--- src/rtl/osc_sequencer_pkg.sv ---
// Shared types and widths for the oscillator sequencer and its period meter.
package osc_seq_pkg;

  localparam int K_W    = 4;
  localparam int BC_W   = 17;
  localparam int WAVE_W = 12;
  localparam int CNT_W  = 16;
  localparam int AMP_W  = 16;

  typedef enum logic [1:0] {
    IDLE = 2'd0,
    LOAD = 2'd1,
    RUN  = 2'd2
  } state_t;

endpackage

--- src/rtl/osc_sequencer_if.sv ---
// Request/acknowledge channel between top-level control and the oscillator sequencer.
interface osc_sequencer_if;
  import osc_seq_pkg::*;

  logic             req;
  logic [K_W-1:0]   reqK;
  logic [AMP_W-1:0] reqAmp;
  logic             stop;
  logic             ack;
  logic             err;

  modport master (output req, reqK, reqAmp, stop, input ack, err);
  modport slave  (input req, reqK, reqAmp, stop, output ack, err);

endinterface

--- src/rtl/osc_sequencer_period_meter.sv ---
// Rising-zero-crossing period meter with a saturating cycle counter and watchdog compare.
module osc_period_meter
  import osc_seq_pkg::*;
#(
  parameter logic [CNT_W-1:0] TIMEOUT = 16'hFFFF
) (
  input  logic                     clk_in,
  input  logic                     rst_in,
  input  logic                     clear,
  input  logic                     en,
  input  logic signed [WAVE_W-1:0] wave,
  output logic [CNT_W-1:0]         periodCycles,
  output logic                     periodValid,
  output logic                     timeout
);

  logic [CNT_W-1:0] cnt_p0;
  logic             sign_p0;
  logic             sign_vld_p0;
  logic             seen_p0;
  logic             rise;

  function automatic logic [CNT_W-1:0] sat_inc(input logic [CNT_W-1:0] v);
    return (v >= TIMEOUT) ? TIMEOUT : v + 1'b1;
  endfunction

  // Negative sample followed by a non-negative one; needs a valid previous sample.
  assign rise    = sign_vld_p0 && sign_p0 && !wave[WAVE_W-1];
  assign timeout = en && (cnt_p0 == TIMEOUT);

  always_ff @(posedge clk_in) begin
    if (en) sign_p0 <= wave[WAVE_W-1];
  end

  // Stage p0: sign history, counter and published period
  always_ff @(posedge clk_in) begin
    if (rst_in) begin
      cnt_p0       <= '0;
      sign_vld_p0  <= 1'b0;
      seen_p0      <= 1'b0;
      periodCycles <= '0;
      periodValid  <= 1'b0;
    end else if (clear) begin
      cnt_p0      <= '0;
      sign_vld_p0 <= 1'b0;
      seen_p0     <= 1'b0;
      periodValid <= 1'b0;
    end else begin
      periodValid <= 1'b0;
      if (en) begin
        sign_vld_p0 <= 1'b1;
        if (rise) begin
          if (seen_p0) begin
            periodCycles <= cnt_p0;
            periodValid  <= 1'b1;
          end
          seen_p0 <= 1'b1;
          cnt_p0  <= 16'd1;
        end else begin
          cnt_p0 <= sat_inc(cnt_p0);
        end
      end
    end
  end

endmodule

--- src/rtl/osc_sequencer.sv ---
// Oscillator controller: validates config requests, loads/retunes the oscillator and reloads it on stall.
module osc_sequencer
  import osc_seq_pkg::*;
#(
  parameter int unsigned      LOAD_CYCLES = 2,
  parameter logic [K_W-1:0]   K_MIN       = 4'd1,
  parameter logic [AMP_W-1:0] AMP_MAX     = 16'h7FFF,
  parameter logic [CNT_W-1:0] TIMEOUT     = 16'hFFFF
) (
  input  logic                     clk_in,
  input  logic                     rst_in,
  osc_sequencer_if.slave           ctl,
  output logic [K_W-1:0]           oscK,
  output logic                     oscLoad,
  output logic [BC_W-1:0]          oscBc,
  input  logic signed [WAVE_W-1:0] wave,
  output logic                     running,
  output logic [CNT_W-1:0]         periodCycles,
  output logic                     periodValid,
  output logic                     stall
);

  localparam logic [3:0] LOAD_LAST = 4'(LOAD_CYCLES - 1);

  state_t           state, state_d;
  logic [3:0]       load_cnt, load_cnt_d;
  logic [K_W-1:0]   cfg_k, k_d;
  logic [AMP_W-1:0] cfg_amp, amp_d;
  logic             ack_d, err_d, stall_d;
  logic             req_ok;
  logic             timeout;

  function automatic logic [AMP_W-1:0] clamp_amp(input logic [AMP_W-1:0] amp);
    return (amp > AMP_MAX) ? AMP_MAX : amp;
  endfunction

  assign req_ok = (ctl.reqK >= K_MIN) && (ctl.reqAmp != '0);

  always_comb begin
    state_d    = state;
    load_cnt_d = load_cnt;
    k_d        = cfg_k;
    amp_d      = cfg_amp;
    ack_d      = 1'b0;
    err_d      = 1'b0;
    stall_d    = 1'b0;
    if (ctl.stop) begin
      state_d = IDLE;
    end else begin
      case (state)
        IDLE, RUN: begin
          if (ctl.req) begin
            if (req_ok) begin
              ack_d      = 1'b1;
              k_d        = ctl.reqK;
              amp_d      = clamp_amp(ctl.reqAmp);
              state_d    = LOAD;
              load_cnt_d = '0;
            end else begin
              err_d = 1'b1;
            end
          end else if (timeout) begin
            // Reload with the config already latched
            stall_d    = 1'b1;
            state_d    = LOAD;
            load_cnt_d = '0;
          end
        end
        LOAD: begin
          if (load_cnt == LOAD_LAST) state_d = RUN;
          else load_cnt_d = load_cnt + 1'b1;
        end
        default: state_d = IDLE;
      endcase
    end
  end

  always_ff @(posedge clk_in) begin
    if (rst_in) begin
      state    <= IDLE;
      load_cnt <= '0;
      cfg_k    <= K_MIN;
      cfg_amp  <= '0;
      ctl.ack  <= 1'b0;
      ctl.err  <= 1'b0;
      stall    <= 1'b0;
    end else begin
      state    <= state_d;
      load_cnt <= load_cnt_d;
      cfg_k    <= k_d;
      cfg_amp  <= amp_d;
      ctl.ack  <= ack_d;
      ctl.err  <= err_d;
      stall    <= stall_d;
    end
  end

  assign oscK    = cfg_k;
  assign oscLoad = (state != RUN);
  assign oscBc   = (state == IDLE) ? '0 : {1'b0, cfg_amp};
  assign running = (state == RUN);

  // Clearing on the next state keeps a crossing in the last RUN cycle from publishing during LOAD.
  osc_period_meter #(
    .TIMEOUT(TIMEOUT)
  ) u_meter (
    .clk_in      (clk_in),
    .rst_in      (rst_in),
    .clear       (state_d != RUN),
    .en          (state == RUN),
    .wave        (wave),
    .periodCycles(periodCycles),
    .periodValid (periodValid),
    .timeout     (timeout)
  );

endmodule

--- src/flat_wrapper.sv ---
// flat-port wrapper written by rule: the top's interface ports become plain ports
module osc_sequencer_flat import osc_seq_pkg::*;
#(
  parameter int unsigned      LOAD_CYCLES = 2,
  parameter logic [K_W-1:0]   K_MIN       = 4'd1,
  parameter logic [AMP_W-1:0] AMP_MAX     = 16'h7FFF,
  parameter logic [CNT_W-1:0] TIMEOUT     = 16'hFFFF
)
  (clk_in, rst_in, oscK, oscLoad, oscBc, wave, running, periodCycles, periodValid, stall, ctl_req, ctl_reqK, ctl_reqAmp, ctl_stop, ctl_ack, ctl_err);
  osc_sequencer_if ctl_i ();
  input  logic clk_in;
  input  logic rst_in;
  output logic [K_W-1:0] oscK;
  output logic oscLoad;
  output logic [BC_W-1:0] oscBc;
  input  logic signed [WAVE_W-1:0] wave;
  output logic running;
  output logic [CNT_W-1:0] periodCycles;
  output logic periodValid;
  output logic stall;
  input wire logic [$bits(ctl_i.req)-1:0] ctl_req;
  input wire logic [$bits(ctl_i.reqK)-1:0] ctl_reqK;
  input wire logic [$bits(ctl_i.reqAmp)-1:0] ctl_reqAmp;
  input wire logic [$bits(ctl_i.stop)-1:0] ctl_stop;
  output wire logic [$bits(ctl_i.ack)-1:0] ctl_ack;
  output wire logic [$bits(ctl_i.err)-1:0] ctl_err;
  assign ctl_i.req = ctl_req;
  assign ctl_i.reqK = ctl_reqK;
  assign ctl_i.reqAmp = ctl_reqAmp;
  assign ctl_i.stop = ctl_stop;
  assign ctl_ack = ctl_i.ack;
  assign ctl_err = ctl_i.err;
  osc_sequencer #(.LOAD_CYCLES(LOAD_CYCLES), .K_MIN(K_MIN), .AMP_MAX(AMP_MAX), .TIMEOUT(TIMEOUT)) u_core (.clk_in(clk_in), .rst_in(rst_in), .ctl(ctl_i), .oscK(oscK), .oscLoad(oscLoad), .oscBc(oscBc), .wave(wave), .running(running), .periodCycles(periodCycles), .periodValid(periodValid), .stall(stall));
endmodule
--- config.mk ---
export PLATFORM = asap7
export DESIGN_NAME = osc_sequencer_flat
export DESIGN_NICKNAME = d
export VERILOG_FILES = /design/src/rtl/osc_sequencer_pkg.sv /design/src/rtl/osc_sequencer_if.sv /design/src/rtl/osc_sequencer_period_meter.sv /design/src/rtl/osc_sequencer.sv /design/src/flat_wrapper.sv
export SDC_FILE = /design/constraint.sdc
export NUM_CORES = 1
export LEC_CHECK = 0
export BUFFER_PORTS_ARGS = -buffer_cell BUFx4_ASAP7_75t_R
export CAP_MARGIN = 20
export CORE_MARGIN = 1
export CORE_UTILIZATION = 50
export CORNER = BC
export DETAILED_ROUTE_END_ITERATION = 8
export PLACE_DENSITY = 0.79
export SYNTH_ARGS = -nofsm -noshare
export SYNTH_HDL_FRONTEND = slang
export SYNTH_SLANG_ARGS = --single-unit
--- constraint.sdc ---
# times in ps, capacitances in fF
create_clock -name clk_in -period 354 [get_ports clk_in]
set_input_delay 0 -clock clk_in [delete_from_list [all_inputs] [get_ports clk_in]]
set_output_delay 0 -clock clk_in [all_outputs]
set_load 10 [all_outputs]
==> key figures, run 1 <==
Route
  – Drt first pass iters: 4
  – Routed wl M4: 68 um
  – Top layer in use: M5
  – Vias: 3,484
  – Drc violations: 0
  – M2 wire length: 339 um
  – Via density: 6.56
  – Routed WL: 880 um
  – Drt initial violations: 129
  – Final ANT Viol Nets: 0
  – M3 Wirelength: 418 um
  – Wirelength per Cell: 1.66 um

Worst setup path
  – Reg2reg path depth: 6
  – Arrival @ worst endpoint: 348 ps
  – Largest fanout on the critical path: 18
  – Setup crit start kind: register
  – Crit end category: register
  – FF-to-FF End: u_core.u_meter.periodCycles[12]$_SDFFE_PP0P_
  – R2R Setup Slk: 51 ps
  – Crit. Startpoint: u_core.u_meter.cnt_p0[0]$_SDFFE_PP0P_
  – CP required: 399 ps
  – RR Startpoint: u_core.u_meter.cnt_p0[0]$_SDFFE_PP0P_
  – Setup crit end: u_core.u_meter.periodCycles[12]$_SDFFE_PP0P_
  – Kind of critical path: register to register

Layout
  – Area Growth Syn to Fin: 24.3%
  – N_diodes: 0
  – Final instance area: 57.8 um^2
  – Filler Cells Inserted: 478
  – Fraction of layout cells with a size suffix above 1: 41.0%
  – # nets final: 492

Clocking
  – Worst-Skew Late Latency: 46 ps
  – Clock root buffer: BUFx2
  – CTS tree: built
  – Post_cts resized: 0
  – Clock buffer depth: 2
  – CTS clk-pin slew, worst paths: 25 ps
  – Cts bufs inserted: 9
  – CTS Sinks: 64
  – H-Tree Level Count: 3

Synth
  – Synth warn: 1
  – Sequential element share of the synthesized area: 40.2%
  – Cell variety after synth: 29
  – Ys async rst share: 0%
  – Main synth FF type: DFFHQNx1
  – Top-count cell post-synth: DFFHQNx1
  – Area contributors post-synth: DFFHQNx1 (40%), OR3x1 (6.4%), AOI211x1 (6.0%)
  – Area share of the largest cell type after synthesis: 40.2%
  – Synth cell count leaders: DFFHQNx1 (64), INVx1 (56), OR3x1 (34)
  – #FFs+latches synth: 64
  – Mean post-synth cell area: 0.127 um^2
  – Mapped cell area: 46.5 um^2
  – Synth Instances: 367
  – Cell taking the most area after synthesis: DFFHQNx1

Place
  – Post-DP HPWL: 601 um
  – Number of port buffers: 65
  – DP Area: 52.9 um^2
  – Routability cong.: 0.536

Global route
  – Number of global-route vias before repair: 3,320
  – First-pass GRT wire length: 1.45 mm
  – Gr ovfl total: 0
  – Largest net degree at the start of global routing: 29
  – GRT Total Usage: 8.15%

Pwr
  – Peak VDD IR: 3130 uV
  – Leak: 36.0 nW
  – Pint: 452 uW
  – Clock power frac: 41.0%
  – Switching power total: 142 uW
  – Power per Cell Area: 10,300 nW/um^2
  – Combinational fraction of design power: 11.0%
  – Net Sw Frac: 23.8%
  – Sequential power share: 48.0%

Floorplan
  – Initial core utilization: 51.2%
  – Die height: 11.6 um
  – Die Area: 136 um^2
  – I/O Pins: 79
  – Total core area: 90.8 um^2
  – Row count: 35
  – DIE WIDTH: 11.6 um

STA
  – Minimum clock period: 303 ps
  – Final setup fails: 0
  – Slew Limit Fails: 0
  – Worst-case clock skew: 4.24 ps
  – Final critical-path share of the clock period: 85.6%
  – Max Fclk: 3300 MHz
  – Setup TNS: 0 ps
  – Worst-Margin Slew: 115 ps
  – Fin. Hold Viols: 0
  – RSZ-0062 raised after global routing: no
  – Max_slew headroom: 64.0%

Status
  – Status: finished, final reports clean

Flow run
  – Max Cap Viol: 0

Hold path
  – Hold Path Class: input pin to register
cell usage in the layout (no fill, tap or decap), drive strengths merged:
cell type / n
DFFHQN: 64
AND2: 6
AO21: 17
OR5: 8
TIELO: 2
OA22: 3
AND3: 5
AND4: 4
XNOR2: 1
OA211: 24
NOR2: 25
AOI21: 7
OR4: 10
OR2: 4
BUF: 121
OA21: 26
OR3: 34
AO32: 2
OAI21: 8
NAND2: 14
NOR3: 1
INV: 59
AOI211: 16
sequential cells by signal, summed over array words and instances (netlist names), 2 cells and up:
signal	cells
u_core.load_cnt	4
u_core.oscK	4
u_core.u_meter.cnt_p0	16
u_core.state	2
u_core.cfg_amp	15
u_core.u_meter.periodCycles	16
routing by layer:
metal / track usage [%] / vias up
M1: - / 1434
M2: 17.6 / 1818
M3: 15.6 / 175
M4: 2.93 / 57
M5: 3.98 / 0
M6: 0 / 0
M7: 0 / -
area by class of cell:
type	count	area, um^2	area share [%]
clock buffers	14	1.95	3.38
clock inverters	2	0.146	0.252
inverters	57	2.55	4.41
multi-input cells	215	22.6	39.0
flip-flops and latches	64	18.7	32.3
well taps	70	2.04	3.53
tie cells	2	0.0875	0.151
repair buffers	107	9.80	17.0
power by group through the flow:
stage	combinational, mW	clock, mW	sequential (mW)
6_report	0.0652	0.243	0.285
5_1_grt	0.0674	0.254	0.286
3_3_place_gp	0.0551	0	0.296
4_1_cts	0.0648	0.245	0.285
2_1_floorplan	0.0403	0	0.295
3_5_place_dp	0.0553	0	0.296
critical path: stages (launching register included):
cell      delay [ps]
DFFHQNx1          58
OR5x1             56
OR2x2             36
OAI21x1           14
OA21x2            35
NOR2x1            58
OA211x2           43
timing repair:
| action | CTS | global route |
|---|---|---|
| endpoints found under the hold margin | 44 | 1 |
| hold buffers | 38 | 1 |
| setup buffers | 0 | 0 |
kinds of logic (layout without fill, tap and decap cells):
group	count (synthesis)	in the layout	synth area share [%]
simple gates	111	111	22.0
compound gates	103	103	26.2
buf+inv	87	180	11.2
flops	64	64	40.2
other cells	1	2	0.0941
xor+xnor	1	1	0.345
how the worst min path moves through the flow:
stage,start,end,slack [ps],cells past startpoint
6_report,rst_in,u_core.load_cnt[2]$_SDFFE_PP0P_,2,5
5_1_grt,rst_in,u_core.load_cnt[2]$_SDFFE_PP0P_,0.1,5
4_1_cts,rst_in,u_core.load_cnt[2]$_SDFFE_PP0P_,0.3,5
3_5_place_dp,wave[11],u_core.u_meter.sign_p0$_DFFE_PP_,22,2
3_3_place_gp,ctl_req,u_core.ctl.err$_SDFF_PP0_,22,2
2_1_floorplan,ctl_req,u_core.ctl.err$_SDFF_PP0_,0.1,1
per-stage QoR:
stage | worst slack [ps] | hold WS, ps | util (%) | instances | power [mW]
global route | 40.1 | 0.133 | 63.6 | 531 | 0.607
global placement | 50.6 | 22.0 | 58.2 | 476 | 0.351
CTS | 50.8 | 0.323 | 63.5 | 530 | 0.595
finish | 50.8 | 1.97 | 63.6 | 531 | 0.594
floorplan | 97.3 | 0.129 | - | 368 | 0.335
detailed placement | 45.8 | 22.1 | 58.2 | 476 | 0.351
No activity file was read; power rests on OpenSTA's default activity.
==> run 2, diff against run 1 <==
--- a/config.mk
+++ b/config.mk
@@ -11,7 +11,7 @@
 export CORE_UTILIZATION = 50
 export CORNER = BC
 export DETAILED_ROUTE_END_ITERATION = 8
-export PLACE_DENSITY = 0.79
+export PLACE_DENSITY = 0.75
 export SYNTH_ARGS = -nofsm -noshare
 export SYNTH_HDL_FRONTEND = slang
 export SYNTH_SLANG_ARGS = --single-unit
==> key figures, run 2 (synthesis results as in run 1) <==
Clocking
  – Post_cts resized: 0
  – Clock root buffer: BUFx2
  – CTS tree: built
  – Cts bufs inserted: 9
  – Worst-Skew Late Latency: 45 ps
  – Clock buffer depth: 2
  – CTS clk-pin slew, worst paths: 24 ps
  – CTS Sinks: 64
  – H-Tree Level Count: 3

Worst setup path
  – Largest fanout on the critical path: 18
  – Kind of critical path: register to register
  – Arrival @ worst endpoint: 348 ps
  – Slowest CP cell: NOR2x1
  – Worst path cell trace: OR5x1 > OR2x2 > OAI21x1 > OA21x2 > NOR2x1 > OA211x2
  – FF-to-FF End: u_core.u_meter.periodCycles[12]$_SDFFE_PP0P_
  – RR Startpoint: u_core.u_meter.cnt_p0[0]$_SDFFE_PP0P_
  – R2R Setup Slk: 49 ps
  – CP peak stage delay: 59 ps
  – Crit path buffers/inverters: 0
  – Crit-path leading delay family: simple AND/OR/NAND/NOR gates
  – Reg2reg path depth: 6
  – CP required: 398 ps
  – Setup crit start kind: register
  – Crit end category: register

Place
  – Post-DP HPWL: 602 um
  – Routability cong.: 0.559
  – Number of port buffers: 65
  – Dpl ws: 46.0 ps
  – Cells after DPL: 475

Layout
  – N_diodes: 0
  – Area Growth Syn to Fin: 22.6%
  – Post-Layout Cell Count: 529
  – Most frequent cells in the layout: BUFx4 (65), DFFHQNx1 (64), INVx1 (56), BUFx2 (48), OR3x1 (34)
  – Layout Utilization: 62.7%
  – Commonest non-fill, non-tap cell in the layout: BUFx4
  – Regs by FF count: u_core.u_meter.cnt_p0: 16 flops, u_core.u_meter.periodCycles: 16 flops, u_core.cfg_amp: 15 flops
  – Register area: 18.7 um^2
  – # nets final: 490
  – Fraction of layout cells with a size suffix above 1: 40.7%
  – Filler Cells Inserted: 504
  – Multi-input logic area: 22.6 um^2

STA
  – Minimum clock period: 305 ps
  – Final critical-path share of the clock period: 86.1%
  – Fin. Hold Viols: 0
  – Worst-Margin Slew: 119 ps
  – Setup TNS: 0 ps
  – Worst setup margin: 49.3 ps
  – Slew Limit Fails: 0
  – Hold Worst Slack: 3.24 ps
  – Final setup fails: 0
  – Max Fclk: 3280 MHz
  – Worst-case clock skew: 3.58 ps
  – Max_slew headroom: 62.8%
  – RSZ-0062 raised after global routing: no

Route
  – Routed wl M4: 64 um
  – Final ANT Viol Nets: 0
  – M2 wire length: 356 um
  – Routed WL: 876 um
  – Wirelength per Cell: 1.66 um
  – Drc violations: 0
  – M3 Wirelength: 401 um
  – Drt first pass iters: 4
  – Vias: 3,464
  – Drt initial violations: 68
  – Via density: 6.55

Hold path
  – Worst hold path startpoint: ctl_reqAmp[15]
  – Hold depth: 3
  – WHS Endpoint: u_core.cfg_amp[5]$_SDFFE_PP0P_
  – Hold Path Class: input pin to register

Floorplan
  – I/O Pins: 79
  – Die Area: 136 um^2
  – DIE WIDTH: 11.6 um
  – Initial core utilization: 51.2%
  – Row count: 35
  – Total core area: 90.8 um^2
  – Die height: 11.6 um

Pwr
  – Power per Cell Area: 9350 nW/um^2
  – Peak VDD IR: 2660 uV
  – Leak: 35.0 nW

Flow run
  – Max Cap Viol: 0

Global route
  – First-pass GRT wire length: 1.44 mm
  – Number of global-route vias before repair: 3,401
  – Gr ovfl total: 0
  – Largest net degree at the start of global routing: 28
  – GRT Total Usage: 8.01%

Status
  – Status: finished, final reports clean
-- run 2: metrics by stage --
step / power, mW / cell area [um^2]
detailed placement: 0.352 / 52.7
CTS: 0.534 / 57.0
floorplan: 0.335 / 46.5
global placement: 0.351 / 52.7
finish: 0.533 / 57.0
global route: 0.544 / 57.0
-- run 2: how the worst max path moves through the flow --
stage,slack (ps),cells past startpoint,start,to
after floorplan,97,12,u_core.u_meter.cnt_p0[1]$_SDFFE_PP0P_,u_core.u_meter.cnt_p0[0]$_SDFFE_PP0P_
after global placement,48,6,u_core.u_meter.cnt_p0[0]$_SDFFE_PP0P_,u_core.u_meter.periodCycles[12]$_SDFFE_PP0P_
after detailed placement,46,6,u_core.u_meter.cnt_p0[0]$_SDFFE_PP0P_,u_core.u_meter.periodCycles[12]$_SDFFE_PP0P_
after CTS,50,6,u_core.u_meter.cnt_p0[0]$_SDFFE_PP0P_,u_core.u_meter.periodCycles[12]$_SDFFE_PP0P_
after global routing,40,6,u_core.u_meter.cnt_p0[0]$_SDFFE_PP0P_,u_core.u_meter.periodCycles[12]$_SDFFE_PP0P_
final,49,6,u_core.u_meter.cnt_p0[0]$_SDFFE_PP0P_,u_core.u_meter.periodCycles[12]$_SDFFE_PP0P_
-- run 2: power by group --
| group | leakage [nW] | switching, mW | internal [mW] |
|---|---|---|---|
| Clock | 1.06 | 0.0981 | 0.0846 |
| Sequential | 10.5 | 0.00559 | 0.279 |
| Combinational | 23.5 | 0.0335 | 0.0316 |
-- run 2: cell type report --
type / count / share of cell area [%]
Tap cell: 70 / 3.58
Clock buffer: 15 / 2.51
Tie cell: 2 / 0.154
Timing Repair Buffer: 105 / 16.8
Clock inverter: 1 / 0.128
Inverter: 57 / 4.48
Multi-Input combinational cell: 215 / 39.6
Sequential cell: 64 / 32.8
-- run 2: per-layer routing --
layer	share of wire [%]	GRT usage [%]	up-vias
M3	46	15.3	154
M7	0	0	-
M2	41	17.6	1822
M4	7.3	2.34	58
M1	-	-	1430
M5	6.1	4.13	0
M6	0	0	0
-- run 2: worst min-delay path: cells and delay by family --
family | cells | cell delay [ps]
buffers and inverters | 1 | 20
and+or+nand+nor | 1 | 12
AOI/OAI and AO/OA | 1 | 16
-- run 2: timing repair --
action | in CTS | in global routing
setup buffers | 0 | 0
hold buffers | 38 | 0
hold endpoints to repair | 43 | 0
==> run 3, diff against run 2 <==
--- a/config.mk
+++ b/config.mk
@@ -5,13 +5,14 @@
 export SDC_FILE = /design/constraint.sdc
 export NUM_CORES = 1
 export LEC_CHECK = 0
+export ABC_AREA = 1
 export BUFFER_PORTS_ARGS = -buffer_cell BUFx4_ASAP7_75t_R
 export CAP_MARGIN = 20
 export CORE_MARGIN = 1
 export CORE_UTILIZATION = 50
 export CORNER = BC
 export DETAILED_ROUTE_END_ITERATION = 8
-export PLACE_DENSITY = 0.75
+export PLACE_DENSITY = 0.74
 export SYNTH_ARGS = -nofsm -noshare
 export SYNTH_HDL_FRONTEND = slang
 export SYNTH_SLANG_ARGS = --single-unit
==> key figures, run 3 <==
Status
  – Status: finished, final reports clean

Route
  – Routed WL: 1.05 mm
  – Wirelength per Cell: 1.64 um
  – Final ANT Viol Nets: 0
  – Routed wl M4: 78 um
  – M2 wire length: 417 um
  – Drt initial violations: 77
  – Drt first pass iters: 3
  – Vias: 3,936
  – M3 Wirelength: 515 um
  – Drc violations: 0
  – Via density: 6.12

STA
  – Hold Worst Slack: 4.19 ps
  – Worst-case clock skew: 3.68 ps
  – Worst-Margin Slew: 124 ps
  – Minimum clock period: 272 ps
  – Fin. Hold Viols: 0
  – Setup TNS: 0 ps
  – Final critical-path share of the clock period: 76.9%
  – Max_slew headroom: 61.3%
  – Final setup fails: 0
  – Slew Limit Fails: 0
  – RSZ-0062 raised after global routing: no
  – Max Fclk: 3670 MHz

Place
  – Post-DP HPWL: 716 um
  – DP Area: 60.1 um^2
  – Routability cong.: 0.541
  – Number of port buffers: 65
  – Cells after DPL: 552

Global route
  – GRT Total Usage: 8.78%
  – Gr ovfl total: 0
  – First-pass GRT wire length: 1.71 mm
  – Largest net degree at the start of global routing: 38
  – Number of global-route vias before repair: 3,835

Clocking
  – Clock root buffer: BUFx2
  – H-Tree Level Count: 3
  – Cts bufs inserted: 9
  – CTS tree: built
  – CTS Sinks: 64
  – Worst-Skew Late Latency: 45 ps
  – Post_cts resized: 0
  – Clock buffer depth: 2
  – # Post-CTS Setup Buffers: 0
  – CTS clk-pin slew, worst paths: 23 ps

Worst setup path
  – Arrival @ worst endpoint: 317 ps
  – Crit end category: register
  – Largest fanout on the critical path: 18
  – CP required: 398 ps
  – Setup crit start kind: register
  – Kind of critical path: register to register

Synth
  – #FFs+latches synth: 64
  – Mean post-synth cell area: 0.123 um^2
  – Main synth FF type: DFFHQNx1
  – Synth warn: 1
  – Sequential element share of the synthesized area: 35.4%
  – Area contributors post-synth: DFFHQNx1 (35%), AOI21x1 (11%), NOR2x1 (9.9%)
  – Top-count cell post-synth: DFFHQNx1
  – Cell taking the most area after synthesis: DFFHQNx1
  – Synth Instances: 430
  – Mapped cell area: 52.8 um^2
  – Cell variety after synth: 29
  – Area share of the largest cell type after synthesis: 35.4%
  – Synth cell count leaders: DFFHQNx1 (64), NOR2x1 (60), INVx1 (55)
  – Ys async rst share: 0%

Floorplan
  – Die height: 12.3 um
  – Die Area: 151 um^2
  – DIE WIDTH: 12.3 um
  – Row count: 37
  – Total core area: 102 um^2
  – I/O Pins: 79
  – Initial core utilization: 51.8%

Pwr
  – Leak: 41.9 nW
  – Peak VDD IR: 3260 uV
  – Power per Cell Area: 8050 nW/um^2

Layout
  – Fraction of layout cells with a size suffix above 1: 35.9%
  – Most frequent cells in the layout: BUFx2 (88), BUFx4 (65), DFFHQNx1 (64), NOR2x1 (60), INVx1 (55)
  – N_diodes: 0
  – Post-Layout Cell Count: 643
  – Regs by FF count: u_core.u_meter.cnt_p0: 16 flops, u_core.u_meter.periodCycles: 16 flops, u_core.cfg_amp: 15 flops
  – Commonest non-fill, non-tap cell in the layout: BUFx2
  – Final instance area: 67.0 um^2
  – # nets final: 603
  – Area Growth Syn to Fin: 26.9%

Hold path
  – Hold Path Class: input pin to register

Flow run
  – Max Cap Viol: 0
## run 3: changes by cell type in the layout (fill, tap and decap cells not counted), moves of 10 or more
cell      delta
OA21x2      -16
OA211x2     -24
OAI21x1     +29
NAND2x1     +33
AOI21x1     +41
OR3x1       -34
BUFx2       +40
AOI211x1    -15
NOR2x2      +10
NOR2x1      +35
## run 3: path summary, 6_finish.rpt
kind	start	end	slack (ps)	cells after the start
setup / recovery	u_core.state[0]$_SDFF_PP0_	u_core.cfg_amp[13]$_SDFFE_PP0P_	82	8
hold / removal	ctl_reqAmp[9]	u_core.cfg_amp[9]$_SDFFE_PP0P_	4	5
hold reg to reg	u_core.u_meter.seen_p0$_SDFFE_PP0P_	u_core.u_meter.seen_p0$_SDFFE_PP0P_	37	1
setup reg to reg	u_core.state[0]$_SDFF_PP0_	u_core.cfg_amp[13]$_SDFFE_PP0P_	82	8
## run 3: kinds of logic (layout without fill, tap and decap cells)
| family | Yosys count | in the layout | share of synthesized area [%] |
|---|---|---|---|
| flip-flops | 64 | 64 | 35.4 |
| other | 1 | 2 | 0.0829 |
| AND/OR/NAND/NOR | 151 | 151 | 27.1 |
| buffers and inverters | 81 | 219 | 8.87 |
| XOR/XNOR | 4 | 4 | 1.22 |
| AO/OA/AOI/OAI | 129 | 129 | 27.4 |
## run 3: final cells by class
cell class	count	area [um^2]
clock buffer	13	1.20
fill	547	35.0
inverter	60	2.74
multi-input combinational	284	29.4
sequential	64	18.7
tap	74	2.16
tie	2	0.0875
timing repair buffer	146	12.7
## run 3: stage by stage
step / total power, mW / util [%] / setup WS [ps]
global route: 0.553 / 65.7 / 76.1
finish: 0.539 / 65.7 / 81.7
detailed placement: 0.367 / 58.9 / 103
floorplan: 0.349 / - / 105
CTS: 0.539 / 65.6 / 89.7
global placement: 0.367 / 58.7 / 97.9
## run 3: what timing repair did
action / 4_1_cts / 5_1_grt
setup endpoints to repair: 0 / 0
hold buffers: 77 / 1
hold endpoints to repair: 46 / 4
## run 3: worst max-delay path: stages, from the launching register on
cell and delay (ps):
DFFHQNx1 55, INVx3 18, NOR2x1 44, NAND2x1 49, INVx2 43, OAI21x1 13, BUFx2 16, AOI21x1 7
BUFx2 18
## run 3: metal layers
layer  vias to the layer above  global-route usage, %  part of all wire [%]
M5                           0                   2.91                   3.9
M3                         167                   17.6                    49
M1                        1641                      -                     -
M2                        2075                   19.8                    40
M6                           0                      0                     0
M4                          53                   2.47                   7.4
M7                           -                      0                     0
## run 3: power by group
part	total (mW)	leakage, nW	switching, mW	internal [mW]
registers	0.285	10.5	0.00491	0.280
logic	0.0923	30.6	0.0505	0.0417
clock network	0.162	0.837	0.0922	0.0697
total	0.539	41.9	0.148	0.391
